The PDK used here is ASAP7 with modified .lib files: the timing, capacitance and power values were changed, while the .lef, .gds and wire RC files are unchanged. All results below are for the modified .lib, and differ from what the original PDK gives.

**config.mk**
```make
export PLATFORM = asap7
export DESIGN_NAME = svc_rv_mem_arb
export DESIGN_NICKNAME = d
export VERILOG_FILES = /design/src/rtl/svc_rv_mem_arb.sv
export SDC_FILE = /design/constraint.sdc
export NUM_CORES = 1
export LEC_CHECK = 0
export ABC_AREA = 0
export BUFFER_PORTS_ARGS = -buffer_cell BUFx3_ASAP7_75t_R
export CAP_MARGIN = 25
export CORE_MARGIN = 2
export CORE_UTILIZATION = 35
export CORNER = TC
export DETAILED_ROUTE_END_ITERATION = 10
export HOLD_SLACK_MARGIN = 5.0
export PLACE_DENSITY = 0.71
export SYNTH_ARGS = -nofsm -noshare
export SYNTH_HDL_FRONTEND = slang
export SYNTH_SLANG_ARGS = --single-unit
export TC_NLDM_LIB_FILES = /design/modified/asap7sc7p5t_AO_RVT_TT_nldm_211120.lib /design/modified/asap7sc7p5t_INVBUF_RVT_TT_nldm_220122.lib /design/modified/asap7sc7p5t_OA_RVT_TT_nldm_211120.lib /design/modified/asap7sc7p5t_SIMPLE_RVT_TT_nldm_211120.lib /design/modified/asap7sc7p5t_SEQ_RVT_TT_nldm_220123.lib
```
**constraint.sdc**
```tcl
# times in ps, capacitances in fF
create_clock -name clk -period 500 [get_ports clk]
set_clock_uncertainty 20 [all_clocks]
set_input_delay 100 -clock clk [delete_from_list [all_inputs] [get_ports clk]]
set_output_delay 100 -clock clk [all_outputs]
set_load 1 [all_outputs]
```
**src/rtl/svc_rv_mem_arb.sv**
```systemverilog
// svc_rv_mem_arb
// Shares one single-port SRAM (combinational read data) between the core's
// instruction-fetch port and its data port. At most one SRAM access (one read
// or one write) is granted per cycle; the loser is stalled. Read data from a
// granted access is registered, so each requester sees a 1-cycle read latency.
//
// Grant priority, evaluated combinationally each cycle:
//   1. imem read, when it has been denied STARVE_MAX cycles in a row
//   2. data write (unless the write half of a write+read pair is already done)
//   3. data read
//   4. imem read
//
// dwr_first state (tracks a data write+read pair requested in the same cycle)
//   state | meaning
//   0     | no split data request in progress; dmem_we arbitrates normally
//   1     | write half already granted; dmem_we ignored until the read is granted
//
// STARVE_MAX must be in 1..255 because the starvation counter is 8 bits wide.

module svc_rv_mem_arb #(
  parameter int AW         = 32,
  parameter int DW         = 32,
  parameter int STARVE_MAX = 4
) (
  input  logic            clk,
  input  logic            rst,

  input  logic            imem_ren,
  input  logic [AW-1:0]   imem_raddr,
  output logic [DW-1:0]   imem_rdata,
  output logic            imem_stall,

  input  logic            dmem_ren,
  input  logic [AW-1:0]   dmem_raddr,
  output logic [DW-1:0]   dmem_rdata,
  input  logic            dmem_we,
  input  logic [AW-1:0]   dmem_waddr,
  input  logic [DW-1:0]   dmem_wdata,
  input  logic [DW/8-1:0] dmem_wstrb,
  output logic            dmem_stall,

  output logic            mem_ren,
  output logic [AW-1:0]   mem_raddr,
  input  logic [DW-1:0]   mem_rdata,
  output logic            mem_we,
  output logic [AW-1:0]   mem_waddr,
  output logic [DW-1:0]   mem_wdata,
  output logic [DW/8-1:0] mem_wstrb
);

  typedef enum logic [1:0] {
    GNT_NONE = 2'd0,
    GNT_IMEM = 2'd1,
    GNT_DWR  = 2'd2,
    GNT_DRD  = 2'd3
  } gnt_t;

  localparam logic [7:0] STARVE_LIM = 8'(STARVE_MAX);

  logic [7:0] cnt;
  logic [7:0] cnt_next;
  logic       dwr_first;
  logic       dwr_first_next;
  gnt_t       gnt;
  logic       starve;
  logic       wr_req;
  logic       data_done;

  // State register: starvation counter and split write/read tracking
  always_ff @(posedge clk) begin
    if (rst) begin
      cnt       <= 8'd0;
      dwr_first <= 1'b0;
    end else begin
      cnt       <= cnt_next;
      dwr_first <= dwr_first_next;
    end
  end

  // Registered read data: capture SRAM output at the end of a granted read
  always_ff @(posedge clk) begin
    if (rst) begin
      imem_rdata <= '0;
      dmem_rdata <= '0;
    end else begin
      if (gnt == GNT_IMEM) imem_rdata <= mem_rdata;
      if (gnt == GNT_DRD)  dmem_rdata <= mem_rdata;
    end
  end

  // Next-state: grant selection, counter and dwr_first updates
  always_comb begin
    starve = imem_ren && (cnt == STARVE_LIM);
    // Once the write half of a write+read pair is done the core still holds
    // dmem_we high (it is stalled), so it must be masked to let the read win.
    wr_req = dmem_we && !dwr_first;

    gnt = GNT_NONE;
    if (rst)           gnt = GNT_NONE;
    else if (starve)   gnt = GNT_IMEM;
    else if (wr_req)   gnt = GNT_DWR;
    else if (dmem_ren) gnt = GNT_DRD;
    else if (imem_ren) gnt = GNT_IMEM;

    cnt_next = cnt;
    if (gnt == GNT_IMEM || !imem_ren) begin
      cnt_next = 8'd0;
    end else if (cnt >= STARVE_LIM) begin
      cnt_next = STARVE_LIM;
    end else begin
      cnt_next = cnt + 8'd1;
    end

    dwr_first_next = dwr_first;
    if (gnt == GNT_DRD) begin
      dwr_first_next = 1'b0;
    end else if (gnt == GNT_DWR && dmem_ren) begin
      dwr_first_next = 1'b1;
    end
  end

  // Outputs: SRAM drive and requester stalls derived from the grant
  always_comb begin
    mem_ren   = (gnt == GNT_IMEM) || (gnt == GNT_DRD);
    mem_raddr = (gnt == GNT_DRD) ? dmem_raddr : imem_raddr;
    mem_we    = (gnt == GNT_DWR);
    mem_waddr = dmem_waddr;
    mem_wdata = dmem_wdata;
    mem_wstrb = dmem_wstrb;

    // The data port is released only when its whole request is complete: a
    // read grant, or a write grant that has no read riding along with it.
    data_done = (gnt == GNT_DRD) || ((gnt == GNT_DWR) && !dmem_ren);

    imem_stall = 1'b0;
    dmem_stall = 1'b0;
    if (!rst) begin
      imem_stall = imem_ren && (gnt != GNT_IMEM);
      dmem_stall = (dmem_ren || dmem_we) && !data_done;
    end
  end

  // Invariants: one SRAM access per cycle, no writes during reset, bounded counter
  always_ff @(posedge clk) begin
    assert (!(mem_ren && mem_we))
      else $error("svc_rv_mem_arb: read and write granted together");
    assert (!(rst && (mem_we || mem_ren)))
      else $error("svc_rv_mem_arb: SRAM access during reset");
    assert (rst || cnt <= STARVE_LIM)
      else $error("svc_rv_mem_arb: starvation counter out of range");
  end

endmodule
```
**asap7_excerpts/config.mk**
```make
# Some lines of asap7/config.mk
# A value set with ?= is a default, which the design's own settings replace.
export DONT_USE_CELLS          = *x1p*_ASAP7* *xp*_ASAP7*
export DONT_USE_CELLS          += SDF* ICG*
export MIN_ROUTING_LAYER       ?= M2
export MIN_CLK_ROUTING_LAYER   ?= M4
export MAX_ROUTING_LAYER       ?= M7
```
**asap7_excerpts/tech.lef**
```lef
# Some lines of asap7/lef/asap7_tech_1x_201209.lef
LAYER M2
  TYPE ROUTING ;
  DIRECTION HORIZONTAL ;
  WIDTH 0.018 ;
  PITCH 0.045 0.036 ;
END M2
LAYER M3
  TYPE ROUTING ;
  DIRECTION VERTICAL ;
  PITCH 0.036 ;
  WIDTH 0.018 ;
END M3
LAYER M4
  TYPE ROUTING ;
  DIRECTION HORIZONTAL ;
  PITCH 0.048 ;
  WIDTH 0.024 ;
END M4
LAYER M5
  TYPE ROUTING ;
  DIRECTION VERTICAL ;
  PITCH 0.048 ;
  WIDTH 0.024 ;
END M5
LAYER M6
  TYPE ROUTING ;
  DIRECTION HORIZONTAL ;
  PITCH 0.064 ;
  WIDTH 0.032 ;
END M6
LAYER M7
  TYPE ROUTING ;
  DIRECTION VERTICAL ;
  PITCH 0.064 ;
  WIDTH 0.032 ;
  TYPE ROUTING ;
  DIRECTION VERTICAL ;
END M7
# Some lines of asap7/lef/asap7sc7p5t_28_R_1x_220121a.lef
SITE asap7sc7p5t
  CLASS CORE ;
  SIZE 0.054 BY 0.270 ;
END asap7sc7p5t
```
**asap7_excerpts/setRC.tcl**
```tcl
# Some lines of asap7/setRC.tcl
# Resistance in kohm and capacitance in fF, per um of wire. Final timing uses extracted values instead.
set_layer_rc -layer M2 -resistance 4.62311E-02 -capacitance 1.84542E-01
set_layer_rc -layer M3 -resistance 3.63251E-02 -capacitance 1.53955E-01
set_layer_rc -layer M4 -resistance 2.03083E-02 -capacitance 1.89434E-01
set_layer_rc -layer M5 -resistance 1.93005E-02 -capacitance 1.71593E-01
set_layer_rc -layer M6 -resistance 1.18619E-02 -capacitance 1.76146E-01
set_layer_rc -layer M7 -resistance 1.25311E-02 -capacitance 1.47030E-01
set_wire_rc -signal -resistance 3.23151E-02 -capacitance 1.73323E-01
set_wire_rc -clock -resistance 5.13971E-02 -capacitance 1.44549E-01
```
**asap7_excerpts/modified/cells.lib**
```liberty
/* Modified .lib (not the original ASAP7 values) */
/* Excerpt of the modified library that the flow read. It holds, for a selection of cell families,
   the type with the most instances after synthesis. Some cells of the worst setup path after
   synthesis are included. Some of that path's arcs have their delay table, with only the index
   points near the path's slews and loads. Of an arc's conditions, only those that set its delay on
   the path are kept. The other tables are samples, cut to their first index points. All files have
   the units and conditions of the first. Everything else is left out. */
/* /design/modified/asap7sc7p5t_AO_RVT_TT_nldm_211120.lib (modified) */
library (asap7sc7p5t_AO_RVT_TT_nldm_211120) {
  delay_model : table_lookup;
  capacitive_load_unit (1,ff);
  leakage_power_unit : "1pW";
  time_unit : "1ps";
  voltage_unit : "1V";
  nom_voltage : 0.7;
  lu_table_template (delay_template_7x7_x1) {
    variable_1 : input_net_transition;
    variable_2 : total_output_net_capacitance;
  }
  cell (AO21x1_ASAP7_75t_R) {
    area : 0.08748;
    leakage_power () {
      value : 121.333;
    }
    pin (Y) {
      direction : output;
      function : "(A1 * A2) + (B)";
    }
    pin (A1) {
      direction : input;
      capacitance : 0.617188;
    }
    pin (A2) {
      direction : input;
      capacitance : 0.632722;
    }
    pin (B) {
      direction : input;
      capacitance : 0.633518;
    }
  }
  cell (AO21x2_ASAP7_75t_R) {
    area : 0.10206;
    pin (Y) {
      direction : output;
      function : "(A1 * A2) + (B)";
      timing () {
        related_pin : "B";
        timing_sense : positive_unate;
        timing_type : combinational;
        when : "(!A1 * A2)";
        cell_fall (delay_template_7x7_x1) {
          index_1 ("5, 10");
          index_2 ("1.44, 2.88");
          values ( \
            "16.4902, 18.755", \
            "17.3092, 19.5731" \
          );
        }
      }
    }
    pin (A1) {
      direction : input;
      capacitance : 0.617536;
    }
    pin (A2) {
      direction : input;
      capacitance : 0.634698;
    }
    pin (B) {
      direction : input;
      capacitance : 0.635415;
    }
  }
}
/* /design/modified/asap7sc7p5t_INVBUF_RVT_TT_nldm_220122.lib (modified) */
library (asap7sc7p5t_INVBUF_RVT_TT_nldm_211120) {
  lu_table_template (delay_template_7x7_x1) {
    variable_1 : input_net_transition;
    variable_2 : total_output_net_capacitance;
  }
  power_lut_template (power_template_7x7_x1) {
    variable_1 : input_transition_time;
    variable_2 : total_output_net_capacitance;
  }
  cell (BUFx2_ASAP7_75t_R) {
    area : 0.0729;
    leakage_power () {
      value : 76.3986;
    }
    pin (Y) {
      direction : output;
      function : "A";
      internal_power () {
        related_pin : "A";
        rise_power (power_template_7x7_x1) {
          index_1 ("5, 10");
          index_2 ("1.44, 2.88, 5.76");
          values ( \
            "0.281545, 0.295008, 0.307167", \
            "0.27564, 0.287986, 0.301754" \
          );
        }
      }
    }
    pin (A) {
      direction : input;
      capacitance : 0.427423;
    }
  }
  cell (BUFx3_ASAP7_75t_R) {
    area : 0.08748;
    pin (Y) {
      direction : output;
      function : "A";
      timing () {
        related_pin : "A";
        timing_sense : positive_unate;
        timing_type : combinational;
        cell_fall (delay_template_7x7_x1) {
          index_1 ("5, 10, 20, 40, 80");
          index_2 ("1.44, 2.88, 5.76");
          values ( \
            "16.9723, 19.244, 23.0779", \
            "18.6996, 20.9777, 24.8101", \
            "22.463, 24.7211, 28.5323", \
            "28.7932, 31.1688, 35.1063", \
            "37.538, 40.0938, 44.261" \
          );
        }
      }
    }
    pin (A) {
      direction : input;
      capacitance : 0.503672;
    }
  }
  cell (INVx1_ASAP7_75t_R) {
    area : 0.04374;
    leakage_power () {
      value : 24.0446;
    }
    pin (Y) {
      direction : output;
      function : "!A";
    }
    pin (A) {
      direction : input;
      capacitance : 0.626127;
    }
  }
  cell (INVx2_ASAP7_75t_R) {
    area : 0.05832;
    pin (Y) {
      direction : output;
      function : "!A";
      timing () {
        related_pin : "A";
        timing_sense : negative_unate;
        timing_type : combinational;
        cell_rise (delay_template_7x7_x1) {
          index_1 ("10, 20, 40");
          index_2 ("1.44, 2.88, 5.76");
          values ( \
            "7.28583, 9.84491, 14.9079", \
            "9.74222, 13.0409, 18.2868", \
            "13.0846, 17.6735, 24.4739" \
          );
        }
      }
    }
    pin (A) {
      direction : input;
      capacitance : 1.20474;
    }
  }
}
/* /design/modified/asap7sc7p5t_OA_RVT_TT_nldm_211120.lib (modified) */
library (asap7sc7p5t_OA_RVT_TT_nldm_211120) {
  lu_table_template (delay_template_7x7_x1) {
    variable_1 : input_net_transition;
    variable_2 : total_output_net_capacitance;
  }
  power_lut_template (power_template_7x7_x1) {
    variable_1 : input_transition_time;
    variable_2 : total_output_net_capacitance;
  }
  cell (OA211x2_ASAP7_75t_R) {
    area : 0.11664;
    leakage_power () {
      value : 74.4696;
    }
    pin (Y) {
      direction : output;
      function : "(A1 * B * C) + (A2 * B * C)";
      internal_power () {
        related_pin : "C";
        when : "(!A1 * A2 * B)";
        rise_power (power_template_7x7_x1) {
          index_1 ("5, 10, 20");
          index_2 ("1.44, 2.88, 5.76");
          values ( \
            "0.197047, 0.20352, 0.211789", \
            "0.194983, 0.201601, 0.210439", \
            "0.193513, 0.199624, 0.20793" \
          );
        }
      }
    }
    pin (A1) {
      direction : input;
      capacitance : 0.53202;
    }
    pin (A2) {
      direction : input;
      capacitance : 0.56343;
    }
    pin (B) {
      direction : input;
      capacitance : 0.429255;
    }
    pin (C) {
      direction : input;
      capacitance : 0.440855;
    }
  }
  cell (OA21x2_ASAP7_75t_R) {
    area : 0.10206;
    pin (Y) {
      direction : output;
      function : "(A1 * B) + (A2 * B)";
      timing () {
        related_pin : "A2";
        timing_sense : positive_unate;
        timing_type : combinational;
        cell_fall (delay_template_7x7_x1) {
          index_1 ("20, 40");
          index_2 ("1.44, 2.88");
          values ( \
            "15.8275, 17.7669", \
            "19.1979, 21.1485" \
          );
        }
      }
    }
    pin (A1) {
      direction : input;
      capacitance : 0.604606;
    }
    pin (A2) {
      direction : input;
      capacitance : 0.637531;
    }
    pin (B) {
      direction : input;
      capacitance : 0.624193;
    }
  }
}
/* /design/modified/asap7sc7p5t_SIMPLE_RVT_TT_nldm_211120.lib (modified) */
library (asap7sc7p5t_SIMPLE_RVT_TT_nldm_211120) {
  lu_table_template (delay_template_7x7_x1) {
    variable_1 : input_net_transition;
    variable_2 : total_output_net_capacitance;
  }
  cell (AND2x2_ASAP7_75t_R) {
    area : 0.08748;
    leakage_power () {
      value : 70.3994;
    }
    pin (Y) {
      direction : output;
      function : "(A * B)";
      timing () {
        related_pin : "A";
        timing_sense : positive_unate;
        timing_type : combinational;
        cell_rise (delay_template_7x7_x1) {
          index_1 ("5, 10");
          index_2 ("1.44, 2.88, 5.76");
          values ( \
            "14.7162, 17.4298, 22.1446", \
            "15.6335, 18.339, 23.0719" \
          );
        }
      }
    }
    pin (A) {
      direction : input;
      capacitance : 0.449493;
    }
    pin (B) {
      direction : input;
      capacitance : 0.489479;
    }
  }
  cell (NAND3x1_ASAP7_75t_R) {
    area : 0.16038;
    leakage_power () {
      value : 98.2682;
    }
    pin (Y) {
      direction : output;
      function : "(!A) + (!B) + (!C)";
      timing () {
        related_pin : "B";
        timing_sense : negative_unate;
        timing_type : combinational;
        cell_fall (delay_template_7x7_x1) {
          index_1 ("10, 20, 40");
          index_2 ("2.88, 5.76");
          values ( \
            "13.0687, 19.6731", \
            "15.1042, 21.7548", \
            "18.3471, 25.7354" \
          );
        }
      }
    }
    pin (A) {
      direction : input;
      capacitance : 1.17716;
    }
    pin (B) {
      direction : input;
      capacitance : 1.1469;
    }
    pin (C) {
      direction : input;
      capacitance : 1.09928;
    }
  }
  cell (NOR2x2_ASAP7_75t_R) {
    area : 0.1458;
    leakage_power () {
      value : 91.9106;
    }
    pin (Y) {
      direction : output;
      function : "(!A * !B)";
      timing () {
        related_pin : "A";
        timing_sense : negative_unate;
        timing_type : combinational;
        cell_rise (delay_template_7x7_x1) {
          index_1 ("5, 10");
          index_2 ("1.44, 2.88, 5.76");
          values ( \
            "8.95349, 11.6995, 17.1023", \
            "10.3853, 13.1491, 18.5789" \
          );
        }
      }
    }
    pin (A) {
      direction : input;
      capacitance : 2.06595;
    }
    pin (B) {
      direction : input;
      capacitance : 2.19439;
    }
  }
  cell (OR3x1_ASAP7_75t_R) {
    area : 0.08748;
    leakage_power () {
      value : 69.1505;
    }
    pin (Y) {
      direction : output;
      function : "(A) + (B) + (C)";
      timing () {
        related_pin : "A";
        timing_sense : positive_unate;
        timing_type : combinational;
        cell_rise (delay_template_7x7_x1) {
          index_1 ("5, 10, 20");
          index_2 ("0.72, 1.44");
          values ( \
            "8.38196, 10.3099", \
            "9.43765, 11.362", \
            "11.2489, 13.1779" \
          );
        }
      }
    }
    pin (A) {
      direction : input;
      capacitance : 0.609254;
    }
    pin (B) {
      direction : input;
      capacitance : 0.569654;
    }
    pin (C) {
      direction : input;
      capacitance : 0.569948;
    }
  }
  cell (TIELOx1_ASAP7_75t_R) {
    area : 0.04374;
    leakage_power () {
      value : 1.17547;
    }
    pin (L) {
      direction : output;
      function : "0";
    }
  }
  cell (XOR2x2_ASAP7_75t_R) {
    area : 0.16038;
    leakage_power () {
      value : 241.688;
    }
    pin (Y) {
      direction : output;
      function : "(A * !B) + (!A * B)";
      timing () {
        related_pin : "A";
        timing_sense : positive_unate;
        timing_type : combinational;
        when : "!B";
        cell_rise (delay_template_7x7_x1) {
          index_1 ("5, 10, 20");
          index_2 ("1.44, 2.88, 5.76");
          values ( \
            "12.7665, 14.9317, 18.6424", \
            "13.4351, 15.5987, 19.3094", \
            "14.6747, 16.8283, 20.526" \
          );
        }
      }
    }
    pin (A) {
      direction : input;
      capacitance : 1.12342;
    }
    pin (B) {
      direction : input;
      capacitance : 1.18588;
    }
  }
}
/* /design/modified/asap7sc7p5t_SEQ_RVT_TT_nldm_220123.lib (modified) */
library (asap7sc7p5t_SEQ_RVT_TT_nldm_220123) {
  lu_table_template (delay_template_7x7) {
    variable_1 : input_net_transition;
    variable_2 : total_output_net_capacitance;
  }
  power_lut_template (passive_power_template_7x1) {
    variable_1 : input_transition_time;
  }
  cell (DFFHQNx1_ASAP7_75t_R) {
    area : 0.2916;
    leakage_power () {
      value : 117.166;
    }
    pin (QN) {
      direction : output;
      function : "IQN";
      timing () {
        related_pin : "CLK";
        timing_sense : non_unate;
        timing_type : rising_edge;
        cell_rise (delay_template_7x7) {
          index_1 ("5, 10, 20");
          index_2 ("0.72, 1.44, 2.88");
          values ( \
            "30.4756, 33.643, 38.8017", \
            "31.5973, 34.7683, 39.9281", \
            "33.7152, 36.8871, 42.0463" \
          );
        }
      }
    }
    pin (CLK) {
      direction : input;
      capacitance : 0.517462;
      internal_power () {
        when : "(!D * !QN)";
        fall_power (passive_power_template_7x1) {
          index_1 ("5, 10");
          values ( \
            "0.694343, 0.69019" \
          );
        }
      }
    }
    pin (D) {
      direction : input;
      capacitance : 0.609116;
    }
    ff (IQN,IQNN) {
      clocked_on : "CLK";
      next_state : "!D";
    }
  }
}
```
Results with the modified .lib:
# After elaboration in Yosys (flattened, before gate mapping)

Index checks and enable logic that the tools add are counted.

Bits in registers: 73
Output and inout port bits: 168

$add $sub $neg: 1
Multiplexer cells: 9
$lt $le $gt $ge: 1
Equality and inequality tests: 5
Reduce and logical (&&, ||, !) cells: 17

Operators with widths:

| operator            | count |
|---|---|
| $mux 32             | 1 |
| $add 8x1->8 const B | 1 |
| $eq 8x3->1 const B  | 1 |
| $ge 8x3->1 const B  | 1 |
| $mux 2              | 4 |
| $logic_and 1x1->1   | 6 |
| $eq 2x2->1 const B  | 2 |
| $logic_not 1->1     | 4 |
| $logic_or 1x1->1    | 4 |
| $reduce_or 2->1     | 2 |
| $mux 1              | 3 |
| $mux 3              | 1 |
| $reduce_or 3->1     | 1 |
| $eq 2x1->1 const B  | 1 |
| $ne 2x1->1 const B  | 1 |

# Longest topological paths before layout

Depth in word-level cells: 11
Depth in mapped cells: 7
Gate-level depth less buffers: 4

# Worst setup path after synthesis

Ideal clock, no wire load.

Path kind: input-to-output
Start: input rst
End: output mem_raddr[14]
Buffers on the path: 3
Setup slack: 142.6 ps
Arrival: 237.4 ps
Cell stages on the path: 7
Path through: BUFx3 > INVx2 > NAND3x1 > BUFx3 > BUFx2 > OA21x2 > AO21x2

Cells in the longest elaborated chain, start to end: 3

Ends and longest elaborated chain:

| item               | RTL line | RTL |
|---|---|---|
| start: declaration | 26       | `input logic rst,` |
| $mux 2             | 99       | `if (rst) gnt = GNT_NONE;` |
| $eq 2x2->1         | 125      | `mem_raddr = (gnt == GNT_DRD) ? dmem_raddr : imem_raddr;` |
| $mux 32            | 125      |  |
| end: declaration   | 43       | `output logic [AW-1:0] mem_raddr,` |

Every way passes these cells.

# Worst setup path after layout

Start: register cnt[4]
End: output mem_raddr[3]

Cells in the longest elaborated chain, start to end: 6

Ends and longest elaborated chain:

| item                     | RTL line | RTL |
|---|---|---|
| start: declaration       | 60       | `logic [7:0] cnt;` |
| start signal: assignment | 75       | `cnt <= cnt_next;` |
| $eq 8x3->1               | 93       | `starve = imem_ren && (cnt == STARVE_LIM);` |
| $logic_and 1x1->1        | 93       |  |
| $mux 2                   | 100      | `else if (starve) gnt = GNT_IMEM;` |
| $mux 2                   | 99       |  |
| $eq 2x2->1               | 125      |  |
| $mux 32                  | 125      |  |

Every way passes these cells.

# The excerpt's cells in the synthesized netlist

Cells by type:

| cell             | count | area of all instances (µm²) |
|---|---|---|
| BUFx2            | 88    | 6.415 |
| DFFHQNx1         | 73    | 21.287 |
| INVx1            | 67    | 2.931 |
| OR3x1            | 66    | 5.774 |
| OA211x2          | 65    | 7.582 |
| OA21x2           | 32    | 3.266 |
| AO21x1           | 26    | 2.274 |
| AO21x2           | 7     | 0.714 |
| BUFx3            | 5     | 0.437 |
| AND2x2           | 4     | 0.350 |
| NOR2x2           | 2     | 0.292 |
| NAND3x1          | 1     | 0.160 |
| XOR2x2           | 1     | 0.160 |
| INVx2            | 1     | 0.058 |
| TIELOx1          | 1     | 0.044 |
| other types (10) | 27    | 3.558 |
| all cells        | 466   | 55.302 |

# Cell delays on the worst setup path before layout

Ideal clock, no wire load.

Path kind: input-to-output
Arrival at the input port: 100.0 ps

Arcs:

| cell    | arc   | edges      | input slew (ps) | output load (fF) | arc delay (ps) | output arrival (ps) |
|---|---|---|---|---|---|---|
| BUFx3   | A->Y  | fall->fall | 0.0             | 4.58             | 19.8           | 119.8 |
| INVx2   | A->Y  | fall->rise | 15.3            | 2.86             | 11.5           | 131.3 |
| NAND3x1 | B->Y  | rise->fall | 14.0            | 3.12             | 14.4           | 145.7 |
| BUFx3   | A->Y  | fall->fall | 21.1            | 4.95             | 27.8           | 173.5 |
| BUFx2   | A->Y  | fall->fall | 16.2            | 6.38             | 32.3           | 205.8 |
| OA21x2  | A2->Y | fall->fall | 26.2            | 0.64             | 15.8           | 221.6 |
| AO21x2  | B->Y  | fall->fall | 5.0             | 1.00             | 15.8           | 237.4 |

Arrival: 237.4 ps
Data required time: 380.0 ps
Setup slack: 142.6 ps

Results with the modified .lib:
==> summary.txt <==
STA
  • Setup TNS Final: 0 ps
  • Final Hold Viols: 0
  • RSZ-0062 raised after global routing: false
  • Fin crit share: between 80% and 90%
  • Slew margin rel.: a little over half
  • Worst Tran Pin Value: 153 ps
  • Final min period: about 440 ps
  • Max Slew Vio Count: 0
  • Max Fclk: about 2300 MHz
  • Setup violations, final: 0
  • Worst hold slack: 18.4 ps

Floorplan
  • Full die area: 275 um2
  • Io pins: 337
  • Core area: 152 um2
  • Starting Density: 36.5%
  • Die W: 16.6 um
  • Site Rows: 45
  • DIE HEIGHT: 16.6 um

Route
  • DRC viols: 0
  • Initial drt markers: 106
  • DR vias: around 4,500
  • WL final: 1650 um
  • Post-route ant nets: 0
  • Initial DRT Pass Iterations: 4
  • Avg WL per Cell: about 2.4 um
  • DR vias/cell: 6.72

Clocking
  • Total CTS buffers: 9
  • CTS root buf: BUFx4
  • Hold_buf cts: 0
  • Post-CTS Resized: 0
  • H-Tree Depth: 3
  • Setup Buffers After CTS: 0
  • Clock Latency Late Sink: 62 ps
  • Worst-path clk slew: 25 ps
  • Clock Sinks: 73
  • TritonCTS clock tree: done
  • CTS Buffer Depth: 2

Cells and area
  • Nets: 750
  • P&R area growth vs syn: 26.6%
  • Most frequent cells in the layout: BUFx3 (205), DFFHQNx1 (73), INVx1 (67)
  • Most common cell after layout, fill and taps aside: BUFx3
  • Layout Utilization: 46.2%
  • Layout cell share with drive strength beyond 1: 58.0%
  • Inserted Diodes: 0

Setup path
  • R2R cell count: 5
  • Worst Path Required: 380 ps
  • CP max FO: 33
  • Crit path kind: reg -> out
  • Crit start category: flop
  • Crit. End Element: output port
  • Origin of the worst setup path: cnt[4]
  • R2r setup slk: 163 ps
  • Reg2reg start: cnt[4]
  • Worst reg2reg endpoint: dmem_rdata[26]
  • Critical Path Sink: mem_raddr[3]
  • Critical Path AT: 318 ps

Global route
  • Vias in the first global route: 4,253
  • Pin count of the biggest net entering global routing: 68
  • First-pass GRT wire length: 2450 um
  • Total track usage: 6.95%
  • Global route total overflow: 0

Yosys
  • Synthesized cell area: about 55 um2
  • Synth cell types: 25
  • Seq cells post-synth: 73
  • Synth Instances: 466
  • Synth Area per Inst: 0.119 um2
  • Ys Warns: 1
  • Seq/Total Area, Yosys: 38.5%

Power and ir drop
  • Pwr Density: slightly above 8000 mW/mm2
  • Peak VDD IR: 2420 uV
  • Leak pwr: 37.7 nW

Flow run
  • Number of max-cap violations: 0

Placement
  • Routability congestion estimate: 0.560
  • PortBufs: 200
  • DP HPWL: 1280 um

Outcome
  • Status: finished, final reports clean

Min path
  • Worst Hold Class: reg -> reg
-- cell type report --
class,instances,area [um2]
clock buffers,13,2.11
clock inverters,3,0.248
fillers,750,81.6
inverters,68,2.99
multi-input cells,217,22.3
flip-flops and latches,73,21.3
well taps,90,2.62
tie cells,5,0.219
repair buffers,207,18.2
-- critical path: stages (launching register included) --
cell and delay [ps]:
DFFHQNx1 36, AND5x2 31, AND5x2 62, NOR2x2 69, AO21x2 29, BUFx3 18
-- logic make-up after synthesis --
logic type             Yosys count  share of synthesized area (%)
AO/OA/AOI/OAI                  132                           25.5
XOR/XNOR                         1                          0.290
buffers and inverters          175                           21.1
flip-flops                      73                           38.5
other                            1                         0.0791
AND/OR/NAND/NOR                 84                           14.5
-- power by group --
part           internal (mW)  total (mW)  switching (mW)  leakage (nW)
sequential             0.227       0.231         0.00356          8.38
clock                  0.142       0.207          0.0657          1.79
combinational         0.0961       0.140          0.0439          27.6
-- per-layer routing --
layer / global-route usage [%] / wire (um) / part of all wire (%)
M4: 5.00 / 258 / 16
M3: 11.5 / 633 / 38
M7: 0 / 0 / 0
M5: 3.26 / 119 / 7.2
M6: 0.245 / 2 / 0.12
M2: 14.6 / 632 / 38
-- registers in the layout, indices dropped and copies added (netlist names) --
signal and flops:
dmem_rdata 32, imem_rdata 32, cnt 8, dwr_first 1
-- how the worst min path moves through the flow --
| stage | startpoint | end | slack, ps | cells past startpoint |
|---|---|---|---|---|
| finish | dwr_first | dwr_first | 18 | 1 |
| detailed placement | dwr_first | dwr_first | 18 | 1 |
| floorplan | dwr_first | dwr_first | 17 | 1 |
| global placement | dwr_first | dwr_first | 18 | 1 |
| CTS | dwr_first | dwr_first | 19 | 1 |
| global route | dwr_first | dwr_first | 21 | 1 |
-- synthesized netlist by cell type (all sizes together) --
cell type / count / area [um2]
OA21: 32 / 3.27
TIELO: 1 / 0.0437
AND4: 3 / 0.306
NAND3: 1 / 0.160
OA211: 65 / 7.58
AOI211: 1 / 0.175
AND2: 4 / 0.350
AND3: 1 / 0.0875
XOR2: 1 / 0.160
BUF: 107 / 8.69
OR4: 1 / 0.102
INV: 68 / 2.99
OR2: 3 / 0.262
DFFHQN: 73 / 21.3
AND5: 2 / 0.583
NAND2: 1 / 0.0875
OR3: 66 / 5.77
AO21: 33 / 2.99
NOR2: 2 / 0.292
OAI21: 1 / 0.117
-- stage by stage --
| step | setup slack [ps] | instances | instance area [um2] | power (mW) |
|---|---|---|---|---|
| after floorplan | 143 | 470 | 55.5 | 0.323 |
| after global placement | 82.4 | 660 | 67.6 | 0.380 |
| after detailed placement | 77.4 | 660 | 67.6 | 0.381 |
| after CTS | 60.8 | 676 | 70.0 | 0.582 |
| after global routing | 47.8 | 676 | 70.0 | 0.593 |
| final | 62.4 | 676 | 70.0 | 0.578 |
No activity file was read; power rests on OpenSTA's default activity.
